===== config.mk =====
export PLATFORM = ihp-sg13g2
export DESIGN_NAME = hash_table_arbiter
export DESIGN_NICKNAME = d
export VERILOG_FILES = /design/src/rtl/hash_table_pkg.sv /design/src/rtl/hash_table_arbiter_rr_arbiter.sv /design/src/rtl/hash_table_arbiter.sv
export SDC_FILE = /design/constraint.sdc
export NUM_CORES = 1
export LEC_CHECK = 0
export BUFFER_PORTS_ARGS = -buffer_cell sg13g2_buf_2
export CORE_MARGIN = 24
export CORE_UTILIZATION = 34
export CTS_BUF_LIST = sg13g2_buf_8 sg13g2_buf_16
export CTS_CLUSTER_SIZE = 6
export DETAILED_ROUTE_END_ITERATION = 8
export SLEW_MARGIN = 20
export SYNTH_ARGS = -nofsm -noshare
export SYNTH_HDL_FRONTEND = slang
export SYNTH_SLANG_ARGS = --single-unit

===== constraint.sdc =====
create_clock -name clk -period 4.6 [get_ports clk]
set_input_delay 0.23 -clock clk [delete_from_list [all_inputs] [get_ports clk]]
set_output_delay 0.23 -clock clk [all_outputs]
set_load 0.005 [all_outputs]

===== src/rtl/hash_table_pkg.sv =====
// Shared types and constants for the hash_table command/response channel and its arbiter.
package hash_table_pkg;

   localparam logic [1:0] OP_READ   = 2'b00;
   localparam logic [1:0] OP_WRITE  = 2'b01;
   localparam logic [1:0] OP_DELETE = 2'b10;

   localparam int RSP_W = 32;
   localparam int RSP_NO_DELETION_TARGET_BIT = 28;
   localparam int RSP_NO_WRITE_SPACE_BIT     = 29;
   localparam int RSP_NO_ELEMENT_FOUND_BIT   = 30;
   localparam int RSP_KEY_ALREADY_PRESENT_BIT = 31;

   typedef enum logic {
      IDLE = 1'b0,
      HOLD = 1'b1
   } arb_state_t;

   // A single requester still needs a one-bit ID so that port widths stay legal.
   function automatic int id_width(input int n);
      return (n > 1) ? $clog2(n) : 1;
   endfunction

endpackage


===== src/rtl/hash_table_arbiter_rr_arbiter.sv =====
// Round-robin picker: first asserted request at or above ptr_i, wrapping at NUM_REQ.
module rr_arbiter #(
   parameter int NUM_REQ = 4,
   parameter int ID_W    = 2
) (
   input  logic [ID_W-1:0]    ptr_i,
   input  logic [NUM_REQ-1:0] req_i,
   output logic [NUM_REQ-1:0] gnt_o,
   output logic [ID_W-1:0]    idx_o,
   output logic               any_o
);

   localparam int SUM_W = ID_W + 1;

   logic [NUM_REQ-1:0] rot_s;
   logic [ID_W-1:0]    off_s;
   logic [SUM_W-1:0]   sum_s;
   logic               found_s;

   // Rotate so bit 0 is the pointer position, then find the first set bit.
   always_comb begin
      rot_s   = NUM_REQ'({req_i, req_i} >> ptr_i);
      off_s   = '0;
      found_s = 1'b0;
      for (int k = 0; k < NUM_REQ; k++) begin
         if (rot_s[k] && !found_s) begin
            found_s = 1'b1;
            off_s   = ID_W'(k);
         end else begin
            found_s = found_s;
         end
      end
      sum_s = {1'b0, ptr_i} + {1'b0, off_s};
      if (sum_s >= SUM_W'(NUM_REQ)) begin
         sum_s = sum_s - SUM_W'(NUM_REQ);
      end else begin
         sum_s = sum_s;
      end
      idx_o = sum_s[ID_W-1:0];
      any_o = found_s;
      gnt_o = found_s ? (NUM_REQ'(1) << idx_o) : '0;
   end

endmodule


===== src/rtl/hash_table_arbiter.sv =====
// Shares one hash_table command/response port among NUM_REQ requesters with in-order response routing.
// Optional grant / FIFO-full statistics are built when HT_ARB_STATS_EN is defined.
module hash_table_arbiter
   import hash_table_pkg::*;
#(
   parameter int KEY_WIDTH       = 15,
   parameter int DATA_WIDTH      = 15,
   parameter int NUM_REQ         = 4,
   parameter int MAX_OUTSTANDING = 8,
   localparam int CMD_W = 2 + DATA_WIDTH + KEY_WIDTH,
   localparam int ID_W  = id_width(NUM_REQ)
) (
   input  logic                     clk,
   input  logic                     reset,
   input  logic [NUM_REQ-1:0]       req_valid_i,
   output logic [NUM_REQ-1:0]       req_ready_o,
   input  logic [NUM_REQ*CMD_W-1:0] req_data_i,
   output logic [NUM_REQ-1:0]       rsp_valid_o,
   input  logic [NUM_REQ-1:0]       rsp_ready_i,
   output logic [RSP_W-1:0]         rsp_data_o,
   output logic                     tbl_valid_o,
   input  logic                     tbl_ready_i,
   output logic [CMD_W-1:0]         tbl_data_o,
   input  logic                     tbl_valid_i,
   output logic                     tbl_ready_o,
   input  logic [RSP_W-1:0]         tbl_data_i
`ifdef HT_ARB_STATS_EN
   ,
   output logic [NUM_REQ*16-1:0]    stat_grant_o,
   output logic [15:0]              stat_fifo_full_o
`endif
);

   localparam int PTR_W = $clog2(MAX_OUTSTANDING);
   localparam int CNT_W = PTR_W + 1;

   arb_state_t       state_q, state_d;
   logic [ID_W-1:0]  rr_ptr_q, rr_ptr_d;
   logic [CMD_W-1:0] tbl_data_q, tbl_data_d;
   logic [ID_W-1:0]  tag_q [MAX_OUTSTANDING];
   logic [ID_W-1:0]  tag_d [MAX_OUTSTANDING];
   logic [PTR_W-1:0] rd_ptr_q, rd_ptr_d, wr_ptr_q, wr_ptr_d;
   logic [CNT_W-1:0] count_q, count_d;

   logic [NUM_REQ-1:0] arb_gnt_s;
   logic [ID_W-1:0]    arb_idx_s;
   logic               arb_any_s;
   logic               fifo_full_s, fifo_empty_s, grant_s, pop_s;
   logic [ID_W-1:0]    head_s;

   rr_arbiter #(.NUM_REQ(NUM_REQ), .ID_W(ID_W)) u_rr_arbiter (
      .ptr_i(rr_ptr_q),
      .req_i(req_valid_i),
      .gnt_o(arb_gnt_s),
      .idx_o(arb_idx_s),
      .any_o(arb_any_s)
   );

   // Grant and response routing; a pop this cycle never frees a slot for this cycle's grant.
   always_comb begin
      fifo_full_s  = (count_q == CNT_W'(MAX_OUTSTANDING));
      fifo_empty_s = (count_q == '0);
      head_s       = tag_q[rd_ptr_q];
      grant_s      = ((state_q == IDLE) || tbl_ready_i) && !fifo_full_s && arb_any_s;
      req_ready_o  = (grant_s && reset) ? arb_gnt_s : '0;
      rsp_data_o   = tbl_data_i;
      rsp_valid_o  = (tbl_valid_i && !fifo_empty_s) ? (NUM_REQ'(1) << head_s) : '0;
      tbl_ready_o  = !fifo_empty_s && rsp_ready_i[head_s];
      pop_s        = tbl_valid_i && tbl_ready_o;
      tbl_valid_o  = (state_q == HOLD);
      tbl_data_o   = tbl_data_q;
   end

   // Command FSM, round-robin pointer and tag FIFO next state.
   always_comb begin
      state_d    = state_q;
      rr_ptr_d   = rr_ptr_q;
      tbl_data_d = tbl_data_q;
      tag_d      = tag_q;
      wr_ptr_d   = wr_ptr_q;
      rd_ptr_d   = rd_ptr_q;
      if (grant_s) begin
         state_d         = HOLD;
         rr_ptr_d        = (arb_idx_s == ID_W'(NUM_REQ - 1)) ? '0 : arb_idx_s + 1'b1;
         tbl_data_d      = req_data_i[arb_idx_s*CMD_W +: CMD_W];
         tag_d[wr_ptr_q] = arb_idx_s;
         wr_ptr_d        = wr_ptr_q + 1'b1;
      end else if ((state_q == HOLD) && tbl_ready_i) begin
         state_d = IDLE;
      end else begin
         state_d = state_q;
      end
      if (pop_s) begin
         rd_ptr_d = rd_ptr_q + 1'b1;
      end else begin
         rd_ptr_d = rd_ptr_q;
      end
      count_d = count_q + CNT_W'(grant_s) - CNT_W'(pop_s);
   end

   // State registers; reset discards any in-flight command and all outstanding tags.
   always_ff @(posedge clk or negedge reset) begin
      if (!reset) begin
         state_q    <= IDLE;
         rr_ptr_q   <= '0;
         tbl_data_q <= '0;
         wr_ptr_q   <= '0;
         rd_ptr_q   <= '0;
         count_q    <= '0;
         for (int i = 0; i < MAX_OUTSTANDING; i++) begin
            tag_q[i] <= '0;
         end
      end else begin
         state_q    <= state_d;
         rr_ptr_q   <= rr_ptr_d;
         tbl_data_q <= tbl_data_d;
         wr_ptr_q   <= wr_ptr_d;
         rd_ptr_q   <= rd_ptr_d;
         count_q    <= count_d;
         tag_q      <= tag_d;
      end
   end

`ifdef HT_ARB_STATS_EN
   logic [15:0] stat_grant_q [NUM_REQ];
   logic [15:0] stat_grant_d [NUM_REQ];
   logic [15:0] stat_full_q, stat_full_d;

   // Saturating counters: grants per requester and cycles blocked by a full tag FIFO.
   always_comb begin
      stat_grant_d = stat_grant_q;
      stat_full_d  = stat_full_q;
      if (grant_s && (stat_grant_q[arb_idx_s] != 16'hFFFF)) begin
         stat_grant_d[arb_idx_s] = stat_grant_q[arb_idx_s] + 16'd1;
      end else begin
         stat_grant_d = stat_grant_q;
      end
      if (fifo_full_s && (|req_valid_i) && (stat_full_q != 16'hFFFF)) begin
         stat_full_d = stat_full_q + 16'd1;
      end else begin
         stat_full_d = stat_full_q;
      end
      stat_grant_o = '0;
      for (int i = 0; i < NUM_REQ; i++) begin
         stat_grant_o[i*16 +: 16] = stat_grant_q[i];
      end
      stat_fifo_full_o = stat_full_q;
   end

   // Statistics registers.
   always_ff @(posedge clk or negedge reset) begin
      if (!reset) begin
         stat_full_q <= 16'd0;
         for (int i = 0; i < NUM_REQ; i++) begin
            stat_grant_q[i] <= 16'd0;
         end
      end else begin
         stat_full_q  <= stat_full_d;
         stat_grant_q <= stat_grant_d;
      end
   end
`endif

endmodule

==> results of run 1 <==
-- final timing paths --
path	startpoint	end	slack, ps	depth (start not counted)
setup / recovery	rr_ptr_q[1]	tbl_data_o[26]	2470	11
hold / removal	reset	count_q[3]	150	1
setup reg to reg	rr_ptr_q[1]	tbl_data_o[26]	2470	11
hold reg to reg	tbl_data_o[29]	tbl_data_o[29]	280	2
max in group asynchronous	reset	tbl_data_o[16]	3430	5
min in group clk	tbl_ready_i	tbl_valid_o	170	3
-- through the flow --
| stage | utilization [%] | setup WS [ps] | cells |
|---|---|---|---|
| final | 46.8 | 2470 | 596 |
| after global routing | 46.8 | 2250 | 596 |
| after CTS | 46.8 | 2460 | 596 |
| after detailed placement | 42.8 | 2430 | 576 |
| after global placement | 42.8 | 2500 | 576 |
| after floorplan | - | 3140 | 417 |
-- layout make-up --
cell class | count | area (sq um)
inverter | 7 | 38.1
multi-input combinational | 282 | 3250
clock inverter | 3 | 16.3
clock buffer | 17 | 749
timing repair buffer | 226 | 1970
fill | 1124 | 10300
sequential | 61 | 2990
-- state kept, by name (all words and copies together) (netlist names) --
| name | count |
|---|---|
| count_q | 4 |
| rd_ptr_q | 3 |
| rr_ptr_q | 2 |
| tag_q | 16 |
| tbl_data_o | 32 |
| tbl_valid_o | 1 |
| wr_ptr_q | 3 |
-- per-layer routing --
metal	track usage, %	up-vias	wire length, um
Metal5	0	-	3
Metal4	0.800	2	739
Metal3	11.8	108	8720
Metal2	16.2	1617	9500
Metal1	-	1857	-
-- placed cells by master, fill, tap and decap left out, types with 2 or more instances in the layout --
master / n
a21oi_1: 6
a221oi_1: 33
a22oi_1: 3
and2_1: 3
buf_1: 45
buf_16: 16
buf_2: 181
dfrbpq_1: 61
inv_1: 10
mux2_1: 45
mux4_1: 4
nand2_1: 52
nand2b_1: 2
nand3_1: 6
nand3b_1: 2
nor2_1: 12
nor2b_1: 36
nor3_1: 7
o21ai_1: 51
or2_1: 2
xnor2_1: 9
-- kinds of logic (layout without fill, tap and decap cells) --
group	count (synthesis)	in the layout	share of synthesized area (%)
buffers and inverters	74	253	8.85
xor gates and xnor gates	10	10	2.12
and+or+nand+nor	129	129	15.9
muxes	50	50	14.4
AOI/OAI and AO/OA	93	93	15.0
DFF	61	61	43.6
-- power breakdown --
| part | switching (mW) | internal (mW) |
|---|---|---|
| registers | 0.115 | 1.07 |
| clock network | 0.192 | 0.521 |
| logic | 0.431 | 0.462 |
-- worst reg2reg max path, stage delays in order (launching register included) --
cell	delay, ps
dfrbpq_1	210
buf_1	140
nor2_1	70
nor2_1	60
a221oi_1	50
o21ai_1	250
buf_1	290
buf_1	240
buf_1	260
mux2_1	210
a221oi_1	140
o21ai_1	80
==> out/metrics.csv, run 1 <==
metric,value,unit
status,finished with violations,
failing checks,fanout limit,
Worst Max-Slew Pin Slew,452,ps
Crit Path Class,reg -> reg,
clock period minus final worst setup slack,2130,ps
Worst EP arrival,2300,ps
register area share after synthesis,43.6,%
count of final max-slew check failures,0,
final setup fails,0,
"Avg Cell Area, Syn",16.4,sq um
Initial Util,35.5,%
layout cell share with drive strength beyond 1,34.1,%
CTS resizes,0,
max-fanout violation count,1,
Post-Synthesis Cell Area,6850,sq um
Critical Path Fanout Max,8,
H-tree depth,4,
CTS Buf Count,17,
Initial DRC Count,224,
tap cell count,0,
CP endpoint kind,flip-flop,
Via density,6.01,
GRT Overall Usage,7.08,%
first drt pass iteration count,4,
wire length per cell,31.8,um
post-layout power,2.79,mW
cell mode on critical path,buf_1,
"Design Area, Final",9010,sq um
RSZ-0062 raised after global routing,false,
CTS tree,done,
initial antenna violation count,0,
Slew headroom,82.0,%
"Warnings, synthesis",1,
# nets final,767,
top post-synthesis cells by count,"dfrbpq_1, buf_1, nand2_1",
RePlAce Congestion,0.607,
largest net degree at the start of global routing,17,
Max-cap violations,0,
first-pass GRT wire length,28400,um
Final Hold Viols,0,
number of port buffers,181,
# diodes,0,
Root Buffer,buf_8,
share of the synthesized area in the top cell type,43.6,%
Setup TNS,0,ps
synth top area cells,"dfrbpq_1, mux2_1, a221oi_1, o21ai_1, buf_1",
DR vias,3584,
syn_nets,589,
Die Wd,190,um
clk slew on worst S/H paths,30,ps
Synth Instances,417,
Synth area leader,dfrbpq_1,
WP data required,4760,ps
# clock sinks,61,
clk buf depth,2,
total gr overflow,0,
Post-Route WL,19000,um
Worst setup SP type,flip-flop,
Critical Path Max Stage Delay,290,ps
slowest CP cell,buf_1,
placed cell area,8250,sq um
"count leader, synth",dfrbpq_1,
area grow syn2layout,31.6,%
Die Footprint,36100,sq um
die height,190,um
hold slack,150,ps
WP buf/inv,4,
I/O Pins,246,
ratio of final minimum period to clock period,46.4,%
ratio of total power to cell area,310,nW/um^2
DP HPWL,16200,um
Antenna Nets Post-Route,0,
worst hold path type,in -> async,
Hold Buf Count CTS,0,
P_leak,711,nW
#FFs+latches synth,61,
worst clock skew,16.5,ps
VDD IR max,3.28,mV
Core Area,19300,sq um
worst path cell trace,buf_1 -> nor2_1 -> nor2_1 -> a221oi_1 -> o21ai_1 -> buf_1 -> buf_1 -> buf_1 -> mux2_1 -> a221oi_1 -> o21ai_1,
FP Rows,36,
clock insertion delay at the later pin of the skew report,300,ps
number of library cell types mapped by synthesis,32,
Max Freq,469,MHz
vias in the first global route,3899,
post-CTS setup buffer count,0,
Main synth FF type,dfrbpq_1,
Residual DRC,0,
family with the most delay on the worst path,buffers and inverters,
(Power assumes the default switching activity.)
==> run 2, diff against run 1 <==
Clock period 4.6 ns to 2 ns, I/O delays scaled along.
==> run 2 against run 1 <==
The flow still finishes with violations (fanout limit). Flip-flop and latch count unchanged. Register-to-register slack got worse by 2200 ps. Die area unchanged. Cell area increased by 1.1%. Global-route usage decreased by 0.13 points. Clock skew decreased by 14 ps. Largest cell class unchanged.
==> out/metrics.csv, run 2 (synthesis gave the netlist of run 1 again) <==
metric,value,unit,change
status,finished with violations,,
failing checks,fanout limit,,
CTS tree,done,,
tap cell count,0,,unchanged
Setup TNS,0,ps,unchanged
Crit Path Class,reg -> reg,,
CTS resizes,0,,unchanged
ratio of total power to cell area,710,nW/um^2,+130%
P_leak,701,nW,-1.4%
max-fanout violation count,1,,unchanged
Sw Pwr,1.70,mW,+130%
FP Rows,36,,unchanged
routed length on Metal4,605,um,-18%
# fillers,1148,,+2.1%
clock insertion delay at the later pin of the skew report,290,ps,about the same
Sw Share,26.3,%,-0.16 points
Residual DRC,0,,unchanged
Die Wd,190,um,unchanged
Via density,5.88,,-2.2%
RePlAce Congestion,0.602,,-0.74%
CP endpoint kind,flip-flop,,
wire length per cell,31.0,um,-2.6%
most frequent cells in the layout,"buf_2, dfrbpq_1, nand2_1",,
die height,190,um,unchanged
"Cell Count, Final, Fillers Out",605,,+1.5%
Core Area,19300,sq um,unchanged
post-CTS setup buffer count,0,,unchanged
largest net degree at the start of global routing,17,,unchanged
clk slew on worst S/H paths,30,ps,about the same
Root Buffer,buf_8,,
# nets final,776,,+1.2%
count of final max-slew check failures,0,,unchanged
first drt pass iteration count,4,,unchanged
max reg flops,32,,unchanged
Finished Core Util,47.3,%,+0.54 points
Reg2Reg Depth,7,,-4
final setup fails,0,,unchanged
Die Footprint,36100,sq um,unchanged
Hold Buf Count CTS,0,,unchanged
dpl cells,585,,+1.6%
I/O Pins,246,,unchanged
Pint,4.77,mW,+130%
# diodes,0,,unchanged
placed cell area,8350,sq um,+1.3%
"Design Area, Final",9120,sq um,+1.1%
"commonest non-fill, non-tap cell in the layout",buf_2,,
initial antenna violation count,0,,unchanged
DP HPWL,16100,um,-0.40%
Antenna Nets Post-Route,0,,unchanged
layout cell share with drive strength beyond 1,34.4,%,+0.32 points
Logic pwr share,32.4,%,+0.4 points
Reg power frac,42.2,%,-0.3 points
number of port buffers,181,,unchanged
worst hold path type,in -> reg,,
Critical Path Fanout Max,8,,unchanged
Final Hold Viols,0,,unchanged
ratio of final minimum period to clock period,84.3,%,+38 points
worst clock skew,2.79,ps,-13.7 ps
Max Freq,593,MHz,+27%
post-layout power,6.47,mW,+130%
clk buf depth,2,,unchanged
first-pass GRT wire length,27600,um,-3.0%
RSZ-0062 raised after global routing,false,,
Worst Max-Slew Pin Slew,416,ps,-35.5 ps
register area,2990,sq um,unchanged
# clock sinks,61,,unchanged
H-tree depth,4,,unchanged
Worst EP arrival,1850,ps,-450 ps
total gr overflow,0,,unchanged
Max-cap violations,0,,unchanged
VDD IR max,7.58,mV,+130%
Clock Power Share,25.3,%,-0.3 points
DR vias,3558,,-0.73%
Slew headroom,83.4,%,+1.4 points
Metal3 Wirelength,8590,um,-1.5%
clock period minus final worst setup slack,1690,ps,-448 ps
WHS Path Cells,3,,
Multi-input gate area,3250,sq um,unchanged
area grow syn2layout,33.1,%,
Post-Route WL,18700,um,-1.1%
Metal2 WL,9550,um,+0.45%
Initial Util,35.5,%,unchanged
WP data required,2160,ps,-2600 ps
GRT Overall Usage,6.95,%,-0.13 points
Worst setup SP type,flip-flop,,
vias in the first global route,3882,,-0.44%
CTS Buf Count,17,,unchanged
Initial DRC Count,239,,+6.7%
[run 2: per-stage QoR]
stage | worst slack (ps) | hold WS (ps)
2_1_floorplan | 543 | 197
3_3_place_gp | 399 | 200
3_5_place_dp | 339 | 200
4_1_cts | 329 | 26.3
5_1_grt | 172 | 44.1
6_report | 315 | 45.0
[run 2: worst max-delay path, stage by stage (launching register included)]
cell and delay [ps]:
dfrbpq_1 300, mux2_1 210, mux4_1 250, mux4_1 250, nor2b_2 240, nand3b_1 130
o21ai_1 70, xnor2_1 110
[run 2: final timing paths]
kind                          startpoint              to  slack [ps]
max                          rd_ptr_q[0]      count_q[1]         310
min                          tbl_ready_i     tbl_valid_o          50
max reg2reg                  rd_ptr_q[0]      count_q[1]         310
min reg2reg                tbl_data_o[8]   tbl_data_o[8]         280
max in group asynchronous          reset  tbl_data_o[27]        1340
min in group asynchronous          reset      count_q[1]         240
[run 2: layout make-up]
| cell class | count | share of cell area (%) |
|---|---|---|
| Clock inverter | 3 | 0.179 |
| Inverter | 7 | 0.418 |
| Clock buffer | 17 | 8.22 |
| Sequential cell | 61 | 32.8 |
| Timing Repair Buffer | 235 | 22.7 |
| Multi-Input combinational cell | 282 | 35.7 |
[run 2: layer usage]
metal | track usage [%] | vias to the layer above | part of all wire, %
Metal1 | - | 1866 | -
Metal2 | 16.2 | 1611 | 51
Metal3 | 11.5 | 79 | 46
Metal4 | 0.652 | 2 | 3.2
Metal5 | 0 | - | 0.037
[run 2: power groups by stage]
stage	clock network, mW	registers, mW	logic [mW]
2_1_floorplan	0	2.63	1.49
3_3_place_gp	0	2.73	2.08
3_5_place_dp	0	2.75	2.12
4_1_cts	1.66	2.74	2.12
5_1_grt	1.72	2.79	2.33
6_report	1.64	2.73	2.10
==> run 3, diff against run 2 <==
Clock period 2 ns to 1.7 ns, I/O delays scaled along.
==> run 3 against run 2 <==
The flow still finishes with violations (fanout limit). Routed wire length rose by 1.1%. Critical path depth rose by 2. Non-clock buffer count rose by 6. Largest power group unchanged. Sequential power rose by 18%. Highest routed layer is now Metal4. Largest cell class unchanged. Power rose by 18%.
==> out/metrics.csv, run 3 (synthesis gave the netlist of run 1 again) <==
metric,value,unit,change
status,finished with violations,,
failing checks,fanout limit,,
Reg power frac,42.0,%,-0.2 points
final setup fails,0,,unchanged
Die Footprint,36100,sq um,unchanged
die height,190,um,unchanged
Initial Util,35.5,%,unchanged
Sw Share,26.3,%,+0.035 points
DR vias,3574,,+0.45%
VDD IR max,10.9,mV,+44%
Critical Path Fanout Max,7,,-1
layout cell share with drive strength beyond 1,35.0,%,+0.64 points
"commonest non-fill, non-tap cell in the layout",buf_2,,
first drt pass iteration count,4,,unchanged
max reg flops,32,,unchanged
clock period minus final worst setup slack,1550,ps,
Metal3 Wirelength,8720,um,+1.6%
clk slew on worst S/H paths,30,ps,about the same
Critical Path Max Stage Delay,190,ps,-110 ps
# clock sinks,61,,unchanged
Root Buffer,buf_8,,
initial antenna violation count,0,,unchanged
P_leak,697,nW,-0.61%
Via density,5.85,,-0.54%
CTS Buf Count,17,,unchanged
Final Hold Viols,0,,unchanged
first-pass GRT wire length,27700,um,+0.55%
worst clock skew,3.78,ps,+0.988 ps
dpl cells,588,,+0.51%
clock insertion delay at the later pin of the skew report,290,ps,about the same
Worst Max-Slew Pin Slew,243,ps,-173 ps
Worst EP arrival,1460,ps,-390 ps
placed cell area,8370,sq um,+0.20%
post-layout power,7.64,mW,+18%
largest net degree at the start of global routing,17,,unchanged
family with the most delay on the worst path,buffers and inverters,,
Finished Core Util,47.6,%,+0.27 points
Clock Power Share,25.4,%,about the same
FP Rows,36,,unchanged
DP HPWL,16200,um,+0.38%
total gr overflow,0,,unchanged
routed length on Metal4,892,um,+47%
RSZ-0062 raised after global routing,false,,
Worst setup SP type,flip-flop,,
WP buf/inv,4,,+4
CP endpoint kind,primary output,,
wire length per cell,31.0,um,about the same
Antenna Nets Post-Route,0,,unchanged
H-tree depth,4,,unchanged
CTS tree,done,,
count of final max-slew check failures,0,,unchanged
area grow syn2layout,33.9,%,
slowest CP cell,dfrbpq_1,,
Pint,5.63,mW,+18%
most frequent cells in the layout,"buf_2, dfrbpq_1, nand2_1, buf_1, o21ai_1",,
Die Wd,190,um,unchanged
Sw Pwr,2.01,mW,+18%
max-fanout violation count,1,,unchanged
worst path cell trace,buf_1 -> and2_1 -> a22oi_1 -> o21ai_1 -> a22oi_1 -> buf_2 -> buf_1 -> nor2_1 -> buf_2,,
Setup TNS,0,ps,unchanged
Crit Path Class,reg -> out,,
tap cell count,0,,unchanged
ratio of total power to cell area,833,nW/um^2,+17%
register area,2990,sq um,about the same
worst hold path type,in -> reg,,
Max Freq,646,MHz,
clk buf depth,2,,unchanged
"Design Area, Final",9170,sq um,+0.58%
RePlAce Congestion,0.606,,+0.61%
GRT Overall Usage,6.99,%,+0.035 points
Multi-input gate area,3260,sq um,+0.33%
"Cell Count, Final, Fillers Out",611,,+0.99%
Logic pwr share,32.6,%,+0.2 points
vias in the first global route,3953,,+1.8%
Max-cap violations,0,,unchanged
I/O Pins,246,,unchanged
# diodes,0,,unchanged
Post-Route WL,18900,um,+1.1%
Initial DRC Count,194,,-19%
# fillers,1152,,+0.35%
# nets final,782,,+0.77%
Core Area,19300,sq um,unchanged
hold slack,36.9,ps,-8.06 ps
Metal2 WL,9330,um,-2.3%
number of port buffers,181,,unchanged
WP data required,1620,ps,-540 ps
pre-CTS setup slack,37.5,ps,-302 ps
Residual DRC,0,,unchanged
ratio of final minimum period to clock period,91.0,%,
worst setup margin,153,ps,-162 ps
Slew headroom,90.3,%,+6.9 points
-- run 3: cell types whose count changed in the layout (fill, tap and decap cells not counted), sizes merged --
| cell | previous run | this run |
|---|---|---|
| buf | 252 | 258 |
-- run 3: worst min-delay path, stage by stage --
cell and delay, ps:
buf_2 50, nor2b_1 50, or2_1 100
-- run 3: layout make-up --
class	instances	area share, %
repair buffers	241	23.0
multi-input cells	282	35.6
flip-flops and latches	61	32.6
clock buffers	17	8.17
inverters	7	0.416
clock inverters	3	0.178
-- run 3: repair_timing --
item,in CTS,in global routing
setup endpoints to repair,0,6
setup buffers,0,3
gates resized for setup,0,3
hold buffers,0,0
-- run 3: power groups by stage --
stage	registers, mW	clock network, mW	logic, mW
5_1_grt	3.28	2.03	2.77
3_5_place_dp	3.23	0	2.50
6_report	3.21	1.94	2.49
3_3_place_gp	3.21	0	2.44
2_1_floorplan	3.10	0	1.75
4_1_cts	3.22	1.97	2.50
-- run 3: final timing paths --
path / slack, ps / cells after the start / end / from
min in group asynchronous: 50 / 1 / count_q[3] / reset
max in group asynchronous: 1010 / 4 / tbl_data_o[14] / reset
worst max-delay path: 150 / 9 / req_ready_o[3] / rr_ptr_q[1]
worst min-delay path: 40 / 3 / tbl_valid_o / tbl_ready_i
worst min register to register: 280 / 2 / tbl_data_o[20] / tbl_data_o[20]
worst max register to register: 160 / 7 / count_q[1] / rd_ptr_q[0]
-- run 3: routing by layer --
| metal | up-vias | global-route usage (%) | share of wire [%] |
|---|---|---|---|
| Metal1 | 1881 | - | - |
| Metal2 | 1600 | 16.2 | 49 |
| Metal3 | 93 | 11.7 | 46 |
| Metal4 | 0 | 0.615 | 4.7 |
| Metal5 | - | 0 | 0 |
